## src/rtl/record_core_pkg.sv

```systemverilog
// record_core_pkg: shared widths and state encoding for the audio recorder
package record_core_pkg;
  localparam int ADDR_W = 23;
  localparam int DATA_W = 32;
  typedef enum logic [1:0] {IDLE, WAIT_SAMPLE, WRITE_DATA, WRITE_LENGTH} rec_state_t;
endpackage

```

## src/rtl/record_core.sv

```systemverilog
// record_core: streams audio samples to SDRAM as base+1.. and writes the sample count header at base
//   i_clk/i_rst: clock and sync active-high reset
//   rec_start/rec_select/rec_pause/rec_stop/rec_done: recording control and completion pulse
//   rec_write/rec_addr/rec_writedata/rec_sdram_finished: SDRAM write port with held request
//   rec_audio_valid/rec_audio_data/rec_audio_ready: sample stream handshake
module record_core
  import record_core_pkg::*;
#(
  parameter logic [ADDR_W-1:0] MAX_SAMPLES = 23'd1048576
) (
  input  logic              i_clk,
  input  logic              i_rst,
  input  logic              rec_start,
  input  logic [ADDR_W-1:0] rec_select,
  input  logic              rec_pause,
  input  logic              rec_stop,
  output logic              rec_done,
  output logic              rec_write,
  output logic [ADDR_W-1:0] rec_addr,
  output logic [DATA_W-1:0] rec_writedata,
  input  logic              rec_sdram_finished,
  input  logic              rec_audio_valid,
  input  logic [DATA_W-1:0] rec_audio_data,
  output logic              rec_audio_ready
);
  rec_state_t        state;
  logic [ADDR_W-1:0] base;
  logic [ADDR_W-1:0] count;
  logic [ADDR_W-1:0] count_nx;
  logic [DATA_W-1:0] hold;
  logic              stop_pending;
  logic              ack_gap;
  // ack_gap keeps the header request low for one cycle after a data acknowledge,
  // so an acknowledge is never seen against two consecutive requests
  always_comb begin
    count_nx        = count + 1'b1;
    rec_audio_ready = state == WAIT_SAMPLE && !rec_pause && !rec_stop;
    rec_write       = state == WRITE_DATA || (state == WRITE_LENGTH && !ack_gap);
    rec_addr        = state == WRITE_DATA ? base + count_nx : state == WRITE_LENGTH ? base : '0;
    rec_writedata   = state == WRITE_DATA ? hold :
                      state == WRITE_LENGTH ? {{(DATA_W-ADDR_W){1'b0}}, count} : '0;
  end
  always_ff @(posedge i_clk) begin
    if (i_rst) begin
      state        <= IDLE;
      base         <= '0;
      count        <= '0;
      hold         <= '0;
      stop_pending <= 1'b0;
      ack_gap      <= 1'b0;
      rec_done     <= 1'b0;
    end else begin
      rec_done <= 1'b0;
      ack_gap  <= 1'b0;
      case (state)
        IDLE: if (rec_start) begin
          base         <= rec_select;
          count        <= '0;
          stop_pending <= 1'b0;
          state        <= WAIT_SAMPLE;
        end
        WAIT_SAMPLE: if (rec_stop) state <= WRITE_LENGTH;
          else if (rec_audio_valid && rec_audio_ready) begin
            hold  <= rec_audio_data;
            state <= WRITE_DATA;
          end
        WRITE_DATA: if (rec_sdram_finished) begin
          count   <= count_nx;
          ack_gap <= 1'b1;
          state   <= (stop_pending || rec_stop || count_nx == MAX_SAMPLES) ? WRITE_LENGTH : WAIT_SAMPLE;
        end else if (rec_stop) stop_pending <= 1'b1;
        WRITE_LENGTH: if (rec_sdram_finished && !ack_gap) begin
          rec_done <= 1'b1;
          state    <= IDLE;
        end
        default: state <= IDLE;
      endcase
    end
  end
endmodule

```

## config.mk

```make
export PLATFORM = ihp-sg13g2
export DESIGN_NAME = record_core
export DESIGN_NICKNAME = d
export VERILOG_FILES = /design/src/rtl/record_core_pkg.sv /design/src/rtl/record_core.sv
export SDC_FILE = /design/constraint.sdc
export NUM_CORES = 1
export LEC_CHECK = 0
export BUFFER_PORTS_ARGS = -buffer_cell sg13g2_buf_2
export CORE_ASPECT_RATIO = 0.5
export CORE_MARGIN = 25
export CORE_UTILIZATION = 30
export DETAILED_ROUTE_END_ITERATION = 8
export SLEW_MARGIN = 25
export SYNTH_ARGS = -nofsm -noshare
export SYNTH_HDL_FRONTEND = slang
export SYNTH_SLANG_ARGS = --single-unit
```

## constraint.sdc

```tcl
create_clock -name i_clk -period 4.2 [get_ports i_clk]
set_input_delay 0.21 -clock i_clk [delete_from_list [all_inputs] [get_ports i_clk]]
set_output_delay 0.21 -clock i_clk [all_outputs]
set_load 0.02 [all_outputs]
```

==> Word level (Yosys, flattened, before mapping) <==
Index checks and enable logic that the tools add are counted.
{ "classes": {"eq_ne": 10, "multipliers": 0, "shifts": 0, "reduce_logical": 20, "n_mux": 20, "bitwise_logic": 3, "n_lt_le_gt_ge": 0, "n_addsub": 2, "div": 0} }
{ "op_table": {"columns": ["cell", "n"], "rows": [
  ["23-bit two-way mux", 5],
  ["23-bit case mux with 2 select lines", 1],
  ["32-bit two-way mux", 1],
  ["23-bit by 1-bit adder with 23-bit output, second input constant", 1],
  ["23-bit adder", 1],
  ["23-bit by 21-bit equality test with 1-bit output, second input constant", 1],
  ["2-bit two-way mux", 6],
  ["2-bit inequality test, second input constant", 4],
  ["2-bit case mux with 4 select lines", 1],
  ["4-bit AND reduction", 2],
  ["3-bit AND reduction", 2],
  ["1-bit logical AND", 5],
  ["1-bit two-way mux", 5],
  ["2-bit equality test, second input constant", 2],
  ["2-bit OR reduction", 2],
  ["1-bit logical NOT", 3],
  ["1-bit logical OR", 3],
  ["3-bit by 2-bit inequality test with 1-bit output, second input constant", 1],
  ["1-bit inverter", 3],
  ["2-bit by 1-bit equality test with 1-bit output, second input constant", 1],
  ["2-bit logical NOT", 1],
  ["2-bit by 1-bit inequality test with 1-bit output, second input constant", 1],
  ["1-bit case mux with 2 select lines", 1],
  ["2-bit AND reduction", 1],
  ["2-bit nonzero test", 1]
]} }
{ "word_totals": {"memories": 0, "ram_bits": 0, "regBits": 83, "out_inout_bits": 58, "latchBits": 0, "elab_cells": 62, "mem_bits_ro": 0} }

==> Logic depth before layout (Yosys ltp) <==
Gate-level depths: netlist of run 1.
{ "depth": {"depth_word": 7, "ltp_mapped": 18, "ltp_nobuf": 13} }

==> Least setup slack after synthesis of run 1 <==
OpenSTA, ideal clock, no wires.
{ "synth_path": {"path_kind": "register to output", "start": "reg count[2]", "end": "out rec_addr[22]", "setup_slack_ns": 1.846, "n_path_buf": 6, "required_ns": 3.990, "path_stages_with_launch": 19, "arrival_time_ns": 2.144, "path_cell_list": "dfrbpq_1 buf_8 and4_1 buf_8 and4_1 buf_8 and3_2 buf_8 and3_1 buf_8 and2_2 buf_8 o21ai_1 a221oi_1 o21ai_1 a21oi_2 mux2_1 nand3_1 mux2_1"} }
{ "synth_via": {"elab_chain_cells": 3} }
{ "synth_lines": {"columns": ["element", "line", "rtl"], "rows": [
  ["start, declared", "record_core.sv:28", "logic [ADDR_W-1:0] count;"],
  ["start signal, assigned", "record_core.sv:68", "count <= count_nx;"],
  ["23-bit by 1-bit adder with 23-bit output", "record_core.sv:36", "count_nx = count + 1'b1;"],
  ["23-bit adder", "record_core.sv:39", "rec_addr = state == WRITE_DATA ? base + count_nx : state == WRITE_LENGTH ? base : '0;"],
  ["23-bit two-way mux", "record_core.sv:39", null],
  ["end, declared", "record_core.sv:19", "output logic [ADDR_W-1:0] rec_addr,"]
]} }
No other way between the ends.

==> Worst setup path in the final report of run 1 <==
Ends and elaborated chain as after synthesis.

==> results of run 1 <==
[sequential cells by signal (all words and copies together), names as in the netlist]
signal / cells
ack_gap: 1
hold: 32
base: 23
state: 2
stop_pending: 1
count: 23
rec_done: 1
[where the power goes]
| part | switching, W | internal [W] |
|---|---|---|
| Combinational | 0.000105 | 0.0000567 |
| Sequential | 0.0000183 | 0.00110 |
| Clock | 0.000287 | 0.000593 |
| Total | 0.000410 | 0.00175 |
[cell usage in the layout (no fill, tap or decap), types with 8 or more instances in the layout]
cell type,n
nand2_1,183
a21oi_1,126
buf_2,119
nor2_1,100
dfrbpq_1,83
tiehi,83
buf_1,83
o21ai_1,53
xnor2_1,44
inv_1,38
and2_1,31
a22oi_1,20
nor3_1,18
buf_16,17
nand3_1,15
a221oi_1,11
nand4_1,9
or2_1,9
mux2_1,8
nor2b_1,8
[worst max-delay path, cell delays in order, from the launching register on]
cell      delay [ps]
dfrbpq_1         270
nand3_1          180
buf_1            190
a21o_1           150
a221oi_1         200
nand3b_1         130
o21ai_1          260
a21o_1           250
a21oi_2          100
nor3_2           150
o21ai_1          110
a21oi_2          110
mux2_1           180
nand3_1           50
mux2_1           160
buf_2            100
[final cells by class]
type                            count  area (sq um)
Clock buffer                       17           771
Tie cell                           83           602
Inverter                           25           136
Timing Repair Buffer              202          1680
Fill cell                        2545         24000
Clock inverter                     13          70.8
Sequential cell                    83          4070
Multi-Input combinational cell    693          6410
[Yosys cell counts]
library cell	number	area, sq um
mux2_1	8	145
a21o_1	7	88.9
a221oi_1	11	160
nor3_1	18	163
a21oi_2	3	43.5
xnor2_1	44	639
nor2b_1	8	72.6
dfrbpq_1	83	4070
nor2_1	100	726
nand2_2	1	10.9
nand4_1	9	98.0
nor3_2	3	49.0
and2_1	31	281
buf_2	14	127
nand2b_1	5	45.4
xor2_1	5	72.6
nand3_1	15	136
buf_4	8	116
and2_2	1	10.9
nand2_1	183	1330
or2_1	9	81.6
buf_1	69	501
o21ai_1	53	481
tiehi	1	7.26
a21oi_1	126	1140
a22oi_1	20	217
buf_8	10	236
or3_1	4	50.8
nand3b_1	3	38.1
inv_1	25	136
and3_2	2	25.4
and3_1	7	88.9
and4_1	5	72.6
or4_1	3	43.5
nor4_1	6	65.3
nor2_2	3	32.7
[metrics by stage]
step | instances | worst slack (ps) | util (%) | power (W)
after floorplan | 985 | 1850 | - | 0.00122
after global routing | 1116 | 925 | 36.4 | 0.00224
after detailed placement | 1086 | 1480 | 34.2 | 0.00129
final | 1116 | 1190 | 36.4 | 0.00216
after CTS | 1116 | 1220 | 36.4 | 0.00218
after global placement | 1086 | 1550 | 34.2 | 0.00128
[metal layers]
metal	wire length, um	part of all wire, %	track usage, %
Metal2	15800	56	15.4
Metal3	11700	42	9.09
Metal4	719	2.5	0.00685
Metal5	6	0.021	0
[worst paths after layout]
kind / cells past startpoint / slack [ps] / from / endpoint
max: 15 / 1190 / count[2] / rec_addr[22]
max reg2reg: 12 / 2080 / count[2] / state[1]
min: 3 / 140 / rec_select[19] / base[19]
min reg2reg: 2 / 290 / hold[29] / hold[29]
[cell families after synthesis]
| kind of cell | after synthesis | share of synthesized area, % |
|---|---|---|
| flops | 83 | 35.1 |
| simple gates | 416 | 29.5 |
| xor+xnor | 49 | 6.13 |
| compound gates | 220 | 18.4 |
| buf+inv | 126 | 9.62 |
| other cells | 1 | 0.0626 |
| mux | 8 | 1.25 |
==> results.md, run 1 <==
Status:
- The flow ran to the end, but the final reports show violations.
- The checks that failed: max-fanout violations.

Clocking:
- The cell chosen for the clock root is buf_16.
- Buffers inserted during clock tree synthesis total 17.
- The post-CTS setup buffer count is 0.
- In this run, post-CTS hold repair placed 0 buffers.
- At the later pin of the worst-skew pair, clock insertion delay measures approximately 230 ps.
- The clock input transition at the sequential cells of the worst setup and hold paths is ~30 ps.
- The depth of the CTS H-tree is 4.
- The clock sink count is 83.
- TritonCTS built the clock tree.
- The number of buffers on the longest clock path is 2.
- The number of gates resized after CTS is 0.

Synth:
- Synthesis handed over a netlist of around 900 instances.
- The sequential area share after synthesis is between 30% and 40%.
- The number of register bits inferred by synthesis is just over 80.
- For this run, the number of Yosys warnings is 1.
- Synthesis instantiated 36 different standard cells from the library.
- The synthesized cell area is about 12000 sq um.
- After synthesis, the mean cell area works out to 12.8 sq um.

Timing:
- The worst slew slack as a fraction of its limit is a little over four fifths.
- The final critical path takes up between 70 and 80% of the cycle.
- The final count of pins violating max slew is 0.
- The max-fanout violation count is 1.
- For this run, the top clock speed supported by timing is roughly 330 MHz.
- The setup violation total in the final timing report is 0.
- Across all hold checks on the routed design, the worst slack comes to roughly 140 ps.
- The minimum clock period is 3010 ps.
- After routing, the total negative slack on setup checks comes to 0 ps.
- On the final layout, the worst clock skew is approximately 32 ps.
- The slew of the pin with the lowest slew margin is 391 ps.
- Setup repair after global routing left no endpoint under its margin.
- The total count of hold-check failures in the final report is 0.

Global routing:
- The first global-routing pass estimated between 40000 and 50000 um of wire.
- The number of global-route vias before repair was ~6.4k.
- The largest net degree at the start of global routing is 17.
- Global routing used 5.96% of the available tracks across all layers.
- The remaining global-route overflow is 0.
- The number of antenna violations at the first check in global routing is 0.

Floorplanning:
- The die span in y is between 150 and 200 um.
- The region available for standard cell placement spans 37800 sq um.
- The full die area is ~62000 sq um.
- For this configuration, the core starts out at a cell density of between 30% and 40%.
- The die is 328 um wide.
- 120 I/O pins were placed.
- During tapcell insertion the tool placed 0 well taps.
- Row generation in the floorplan step produced 36 rows.

Detailed routing:
- Once detail routing completed, the nets flagged for antenna violations numbered 0.
- The DRC violations left is 0.
- The number of optimization iterations in the first detailed-route pass is 4.
- The final wirelength is between 20000 and 30000 um.
- The number of DRC markers after the initial detailed-route iteration is between 300 and 400.
- The via count is 6352.
- The wire length per cell is roughly 25 um.
- In the routed layout, each cell is associated on average with a via count of around 5.7.

Final layout:
- The number of antenna diodes is 0.
- For this run, the post-layout net count is 1167.
- In the final layout, the share of cells above drive strength 1 is between 10% and 20%.
- From synthesis to final layout, the design area changed by 18.4%.
- After routing the design area is about 14000 sq um.

Critical path:
- STA puts the critical path data required time at 3990 ps.
- Data arrives at the worst endpoint at between 2000 and 3000 ps.
- The critical path launch point type is a flop.
- The nature of the critical path endpoint is an output port.
- The critical path class is flop to output port.
- The largest fanout of any net on the critical path is 8.

Power and ir drop:
- IR analysis of the VDD net gives a maximum drop of ~0.0032 V.
- The power density of the placed cells is 157 nW/um^2.
- In this run the static leakage power is about 1500 nW.

Placement:
- The routability congestion estimate from global placement is 0.513.
- Buffers placed on the I/O ports in this run total 119.
- The cell area reported after detailed placement is between 10000 and 15000 sq um.
- Detailed placement finished with a half-perimeter wire length of ~23000 um.

Flow run:
- Max-cap violations in this run came to 0.

Worst hold path:
- The path class of the tightest hold or removal check is input port to flop.
(Power assumes the default switching activity.)
==> run 2, diff against run 1 <==
ABC_AREA = 1   (was not set)
clock period = 3.1 ns   (was 4.2 ns; I/O delays follow)
==> run 2 against run 1 <==
Net effect:
- the run ends with max-fanout violations, negative setup slack unresolved
- synthesized area is 18% lower
- design area decreased by 8.2%
- final cell count is 6.5% lower
- largest power group unchanged
- highest routed layer is now Metal4
==> results.md, run 2 <==
Status:
- The run finished, with violations left.
- The final reports fail on max-fanout violations, negative setup slack.

Timing:
- The achievable frequency is 319 MHz.
- The total count of hold-check failures in the final report came to 0 (unchanged).
- The worst slew slack as a fraction of its limit is 85.4% (+0.99 points).
- The final count of pins violating max slew was 0 (unchanged).
- The setup violation total in the final timing report is 2 (+2).
- The slew of the pin with the lowest slew margin is 366 ps (-24.9 ps).
- The worst clock skew is 5.85 ps (-25.8 ps).
- The max-fanout violation count was 1 (unchanged).
- The final critical-path setup slack is -33.5 ps (-1220 ps).
- The sum of negative setup slack is -49.2 ps (-49.2 ps).
- Setup repair after global routing could not meet its margin everywhere.
- The smallest clock period supported by the final layout is computed as ~3100 ps.
- The final period utilization is 101%.

Critical path:
- The path depth of the worst reg2reg path is 37 (+25).
- The largest fanout of any net on the critical path is 3 (-5).
- The critical path's largest stage delay is 190 ps (-80 ps).
- The most repeated library cell on the critical path is nand3_1.
- The reg2reg setup slack is 30 ps (-2050 ps).
- The critical path data required time came to 2940 ps (-1050 ps).
- The critical path launch point type is a flop.
- The critical path class is flop to output port.
- STA classifies the critical path endpoint as an output port.
- The endpoint identified for the worst register-to-register timing path is count[16].
- The data arrival time of the critical path is 2980 ps (+180 ps).
- The worst register-to-register path begins at count[2].
- The cell with the largest stage delay on the worst path is dfrbpq_2.
- The capturing element of the worst setup path is rec_addr[21].
- The launching instance or port of the critical path is count[2].

Clocking:
- The clock input transition at the sequential cells of the worst setup and hold paths was 30 ps (about the same).
- The clock insertion delay at the later pin of the skew report is 290 ps (+60 ps).
- The depth of the CTS H-tree is 4 (unchanged).
- The clock tree from TritonCTS is built.
- The post-cts hold buffer count came to 0 (unchanged).
- The number of buffers on the longest clock path was 2 (unchanged).
- The tree is rooted in a buf_8.
- The clock sink count was 83 (unchanged).
- The number of CTS-inserted buffers is 17 (unchanged).

Power and ir drop:
- The part of the power in registers is 49.8% (-1.9 points).
- The clock power share is 36.5% (-4.3 points).
- The total power draw is 0.00317 W (+47%).
- The switching share of power is 21.7% (+2.7 points).
- The leakage power total came to 1170 nW (-24%).
- The power density of the placed cells came to 251 nW/um^2 (+60%).
- The worst ir drop on vdd is 0.00685 V (+110%).
- The net switching power figure is 0.000687 W (+67%).
- The combinational power share was 13.7% (+6.2 points).
- The internal portion of total power was 0.00248 W (+42%).

Final layout:
- The number of antenna diodes is 0 (unchanged).
- The library cell used most frequently in the layout, excluding fill and tap cells, is buf_2.
- The flip-flop count of the largest register, all copies and words added is 32 (unchanged).
- The number of fill cells in the layout is 1954 (-23%).
- In the final layout, the registers with the most flip-flops are hold x32, base x23, count x23.
- The share of final-layout standard cells stronger than drive strength 1 came to 19.7% (+6.4 points).
- The count of nets after finishing is 1095 (-6.2%).
- The library cells used most frequently in the layout, excluding fill and tap cells, are buf_2, inv_1, o21ai_1.
- The final cell count without fillers is 1044 (-6.5%).
- Relative to the synthesized area, the layout overhead comes to 32.6%.
- Counting flops per register, the top entry is hold.

Synth:
- The primary flip-flop cell chosen by synthesis mapping is dfrbpq_1.
- By area, the combinational part of the netlist is dominated by simple AND/OR/NAND/NOR gates.
- The yosys synthesis warning count is 1 (unchanged).
- The post-synthesis cell type count is 29 (-19%).
- By area the synthesized netlist is led by dfrbpq_1, o21ai_1, a21oi_1.
- The multiplexer area fraction after synthesis is 0% (-1.3 points).
- The leading cell type by number of instances after synthesis is nand2_1.
- The sequential area share after synthesis came to 42.8% (+7.7 points).
- The synthesized cell area was 9510 sq um (-18%).
- The mean post-synth cell area came to 12.9 sq um (about the same).
- The XOR/XNOR share of the synthesized area is 2.90% (-3.2 points).
- The share of Yosys cell area claimed by the top area cell type is 42.8% (+7.7 points).
- The simple-gate area share of the yosys netlist is 22.8% (-6.7 points).
- The library cell with the largest summed area after synthesis is dfrbpq_1.
- The commonest cells after synthesis are nand2_1, inv_1, o21ai_1.
- The number of register bits inferred by synthesis came to 83 (unchanged).
- The fraction of the mapped netlist area in compound gates is 21.2% (+2.9 points).
- The post-synthesis instance total is 740 (-18%).

Floorplanning:
- The area of the core is 30400 sq um (-20%).
- The number of top-level pins is 120 (unchanged).
- The number of tap cells inserted is 0 (unchanged).
- The horizontal die dimension is 302 um (-8.0%).
- The full die area is 53100 sq um (-14%).
- The die span in y is 176 um (-6.9%).
- The starting utilization of the core area came to 31.3% (+0.60 points).
- The number of cell rows came to 32 (-11%).

Detailed routing:
- The number of DRC markers after the initial detailed-route iteration was 287 (-27%).
- The number of optimization iterations in the first detailed-route pass is 4 (unchanged).
- The per-cell via count in the routed design is 5.31 (-6.8%).
- The wire length per cell is 22.7 um (-10%).
- The DRC violations left is 0 (unchanged).
- The final wirelength is 23700 um (-16%).
- The via count was 5541 (-13%).
- The number of antenna-violating nets in the routed design is 0 (unchanged).

Global routing:
- The overall fraction of global-route tracks in use came to 5.79% (-0.17 points).
- The number of antenna violations at the first check in global routing came to 0 (unchanged).
- The number of global-route vias before repair is 5355 (-16%).
- The remaining global-route overflow came to 0 (unchanged).
- The largest net degree at the start of global routing was 17 (unchanged).
- The wire length of the first global-routing pass is 36200 um (-16%).

Placement:
- The detailed placer's ending HPWL came to 18500 um (-20%).
- The number of instances in the placed design is 951 (-12%).
- The port buffer count is 119 (unchanged).
- The routability congestion estimate from global placement was 0.439 (-14%).

Worst hold path:
- The path category of the worst min-delay check is input port to flop.

Flow run:
- The total of max-cap violations is 0 (unchanged).
## run 2: kinds of logic after synthesis
kind of cell              count (synthesis)
and+or+nand+nor                         259
AOI/OAI and AO/OA                       220
other                                     1
buffers and inverters                   158
xor gates and xnor gates                 19
DFF                                      83
## run 2: repair_timing
item                       CTS  global route
gates cloned                 0             0
pin swaps                   18            38
setup endpoints to repair    5             7
setup buffers               37            33
gates resized for setup      9            27
## run 2: layer usage
metal	wire (um)	track usage (%)	part of all wire, %
Metal4	971	0.0243	4.1
Metal5	0	0	0
Metal2	14800	16.7	62
Metal3	7990	7.41	34
## run 2: cell type report
class                   count  area, sq um  area share, %
flip-flops and latches     83         4070           32.3
clock inverters            13         70.8          0.561
clock buffers              17          749           5.94
multi-input cells         498         4540           36.0
tie cells                  83          602           4.78
inverters                 120          671           5.32
repair buffers            230         1900           15.1
## run 2: how the worst min path moves through the flow
stage,from,endpoint,slack (ps),cells after the start
final,rec_select[22],base[22],30,3
after global routing,rec_select[22],base[22],20,3
after CTS,rec_select[22],base[22],20,3
after detailed placement,hold[11],hold[11],280,2
after global placement,hold[11],hold[11],280,2
after floorplan,rec_select[22],base[22],250,2
## run 2: power by group through the flow
stage	Clock [W]	Combinational [W]	Sequential [W]
after floorplan	0	0.000280	0.00158
after global placement	0	0.000402	0.00159
after detailed placement	0	0.000413	0.00159
after CTS	0.00118	0.000423	0.00158
after global routing	0.00122	0.000485	0.00158
final	0.00116	0.000433	0.00158
## run 2: per-stage QoR
step | utilization, % | area [sq um] | setup slack, ps | hold slack [ps]
finish | 41.5 | 12600 | -33.5 | 29.2
CTS | 40.6 | 12300 | 1.44 | 18.7
global route | 41.5 | 12600 | -314 | 23.2
floorplan | - | 10100 | 424 | 255
global placement | 37.0 | 11200 | 271 | 276
detailed placement | 37.0 | 11200 | 114 | 281
## run 2: worst max-delay path: cells and delay by family, from the launching register on
| family | cells | cell delay, ps |
|---|---|---|
| XOR/XNOR | 1 | 120 |
| AND/OR/NAND/NOR | 19 | 1660 |
| AO/OA/AOI/OAI | 2 | 170 |
| flip-flops | 1 | 190 |
| buffers and inverters | 7 | 530 |
==> run 3, diff against run 2 <==
PLACE_DENSITY = 0.54   (was not set)
SKIP_CTS_REPAIR_TIMING = 1   (was not set)
==> run 3 against run 2 <==
Net effect:
- register-to-register slack improved by 460 ps
- maximum frequency shrank 6.7%
- first-iteration DRC count decreased by 26%
- design area is 1.4% lower
- critical endpoint is now rec_addr[7]
- the flow still finishes with violations (max-fanout violations, negative setup slack)
- highest routed layer unchanged
- power fell by 0.31%
==> results.md, run 3 (synthesis gave the netlist of run 2 again) <==
Detailed routing:
- The wire length per cell is 22.7 um (about the same).
- The final wirelength is 23300 um (-1.6%).
- The number of DRC markers after the initial detailed-route iteration was 213 (-26%).
- The per-cell via count in the routed design is 5.10 (-3.9%).
- The number of optimization iterations in the first detailed-route pass came to 4 (unchanged).
- The number of antenna-violating nets in the routed design came to 0 (unchanged).
- The DRC violations left is 0 (unchanged).
- The via count is 5242 (-5.4%).

Placement:
- The routability congestion estimate from global placement is 0.453 (+3.4%).
- The port buffer count came to 119 (unchanged).
- The detailed placer's ending HPWL is 18700 um (+1.1%).

Critical path:
- The data arrival time of the critical path is 3200 ps (+220 ps).
- The path depth of the worst reg2reg path is 26 (-30%).
- The most repeated library cell on the critical path is buf_1.
- The critical path launch point type is a flop.
- Among cell families on the critical path, the largest total delay comes from buffers and inverters.
- The nature of the critical path endpoint is an output port.
- The critical path data required time came to 2940 ps (about the same).
- The largest fanout of any net on the critical path is 4 (+1).
- The largest individual stage delay along the critical path comes from the cell dfrbpq_2.
- The critical path's largest stage delay is 200 ps (about the same).
- The critical path class is flop to output port.
- The number of cells on the critical path is 33 (+14%).
- The combined buffer and inverter count along the critical path is 23 (+16).

Floorplanning:
- The starting utilization of the core area was 31.3% (unchanged).
- The number of cell rows is 32 (unchanged).
- The horizontal die dimension is 302 um (unchanged).
- The number of top-level pins is 120 (unchanged).
- The full die area is 53100 sq um (unchanged).
- The area of the core is 30400 sq um (unchanged).
- The number of tap cells inserted was 0 (unchanged).
- The die span in y is 176 um (unchanged).

Global routing:
- The overall fraction of global-route tracks in use is 5.67% (-0.11 points).
- The number of antenna violations at the first check in global routing is 0 (unchanged).
- The remaining global-route overflow is 0 (unchanged).
- The wire length of the first global-routing pass is 34800 um (-3.8%).
- The largest net degree at the start of global routing is 17 (unchanged).
- The number of global-route vias before repair is 5274 (-1.5%).

Power and ir drop:
- The leakage power total is 1170 nW (about the same).
- The power density of the placed cells is 254 nW/um^2 (+1.1%).
- The worst ir drop on vdd came to 0.00405 V (-41%).

Clocking:
- The number of buffers on the longest clock path is 2 (unchanged).
- The clock input transition at the sequential cells of the worst setup and hold paths is 30 ps (about the same).
- TritonCTS built the clock tree.
- The clock sink count is 83 (unchanged).
- The number of CTS-inserted buffers came to 17 (unchanged).
- The depth of the CTS H-tree is 4 (unchanged).
- The clock insertion delay at the later pin of the skew report came to 300 ps (about the same).
- The cell chosen for the clock root is buf_8.

Timing:
- The worst slew slack as a fraction of its limit was 84.3% (-1.1 points).
- The final count of pins violating max slew came to 0 (unchanged).
- The setup violation total in the final timing report is 5 (+3).
- The final period utilization is 108% (+7.2 points).
- The achievable frequency is 298 MHz (-6.7%).
- The minimum clock period is 3360 ps (+223 ps).
- Setup repair after global routing could not meet its margin everywhere.
- The slew of the pin with the lowest slew margin came to 393 ps (+27.0 ps).
- The max-fanout violation count came to 1 (unchanged).
- The worst clock skew is 7.02 ps (+1.17 ps).
- The sum of negative setup slack is -774 ps (-724 ps).
- The final critical-path setup slack is -257 ps (-223 ps).
- The total count of hold-check failures in the final report was 0 (unchanged).
- The final worst hold slack is 35.4 ps (+6.20 ps).

Final layout:
- The flip-flop count of the largest register, all copies and words added is 32 (unchanged).
- The library cells used most frequently in the layout, excluding fill and tap cells, are inv_1, buf_2, o21ai_1.
- The synthesis-to-layout area growth is 30.7%.
- In the final layout, the registers with the most flip-flops are hold x32, base x23, count x23.
- The count of nets after finishing is 1079 (-1.5%).
- The number of antenna diodes is 0 (unchanged).
- The most common library cell in the layout ignoring fill and taps is inv_1.
- The register bank with the most flops is hold.
- The share of final-layout standard cells stronger than drive strength 1 is 18.0% (-1.7 points).

Status:
- The run finished, with violations left.
- The final reports fail on max-fanout violations, negative setup slack.

Worst hold path:
- The cell depth of the worst min-delay path is 2 (-1).
- The path category of the worst min-delay check is input port to flop.

Flow run:
- The total of max-cap violations is 0 (unchanged).
run 3: area by class of cell:
class / count / area [sq um]
repair buffers: 214 / 1770
fillers: 2009 / 17900
multi-input cells: 498 / 4500
flip-flops and latches: 83 / 4070
tie cells: 83 / 602
inverters: 120 / 668
clock buffers: 17 / 749
clock inverters: 13 / 70.8
run 3: metal layers:
| layer | vias to the layer above | track usage (%) | routed length, um |
|---|---|---|---|
| Metal5 | - | 0 | 0 |
| Metal4 | 0 | 0 | 459 |
| Metal3 | 84 | 8.41 | 8660 |
| Metal2 | 2226 | 15.0 | 14200 |
| Metal1 | 2932 | - | - |
run 3: metrics by stage:
| step | total power [W] | instances | area, sq um | setup slack [ps] | utilization, % |
|---|---|---|---|---|---|
| 2_1_floorplan | 0.00186 | 822 | 10100 | 424 | - |
| 3_3_place_gp | 0.00200 | 954 | 11200 | 204 | 37.0 |
| 3_5_place_dp | 0.00201 | 954 | 11200 | 152 | 37.0 |
| 4_1_cts | 0.00318 | 984 | 12100 | -170 | 39.7 |
| 5_1_grt | 0.00329 | 1028 | 12400 | -539 | 40.9 |
| 6_report | 0.00316 | 1028 | 12400 | -257 | 40.9 |
run 3: final timing paths:
path                  from          end  slack, ps
setup / recovery  count[0]  rec_addr[7]       -260
hold / removal       i_rst     count[6]         40
setup reg to reg  count[0]    count[22]        490
hold reg to reg   hold[20]     hold[20]        280
run 3: power by group:
part	internal (W)	switching (W)
registers	0.00155	0.0000248
logic	0.000140	0.000283
clock network	0.000784	0.000370
total	0.00248	0.000678
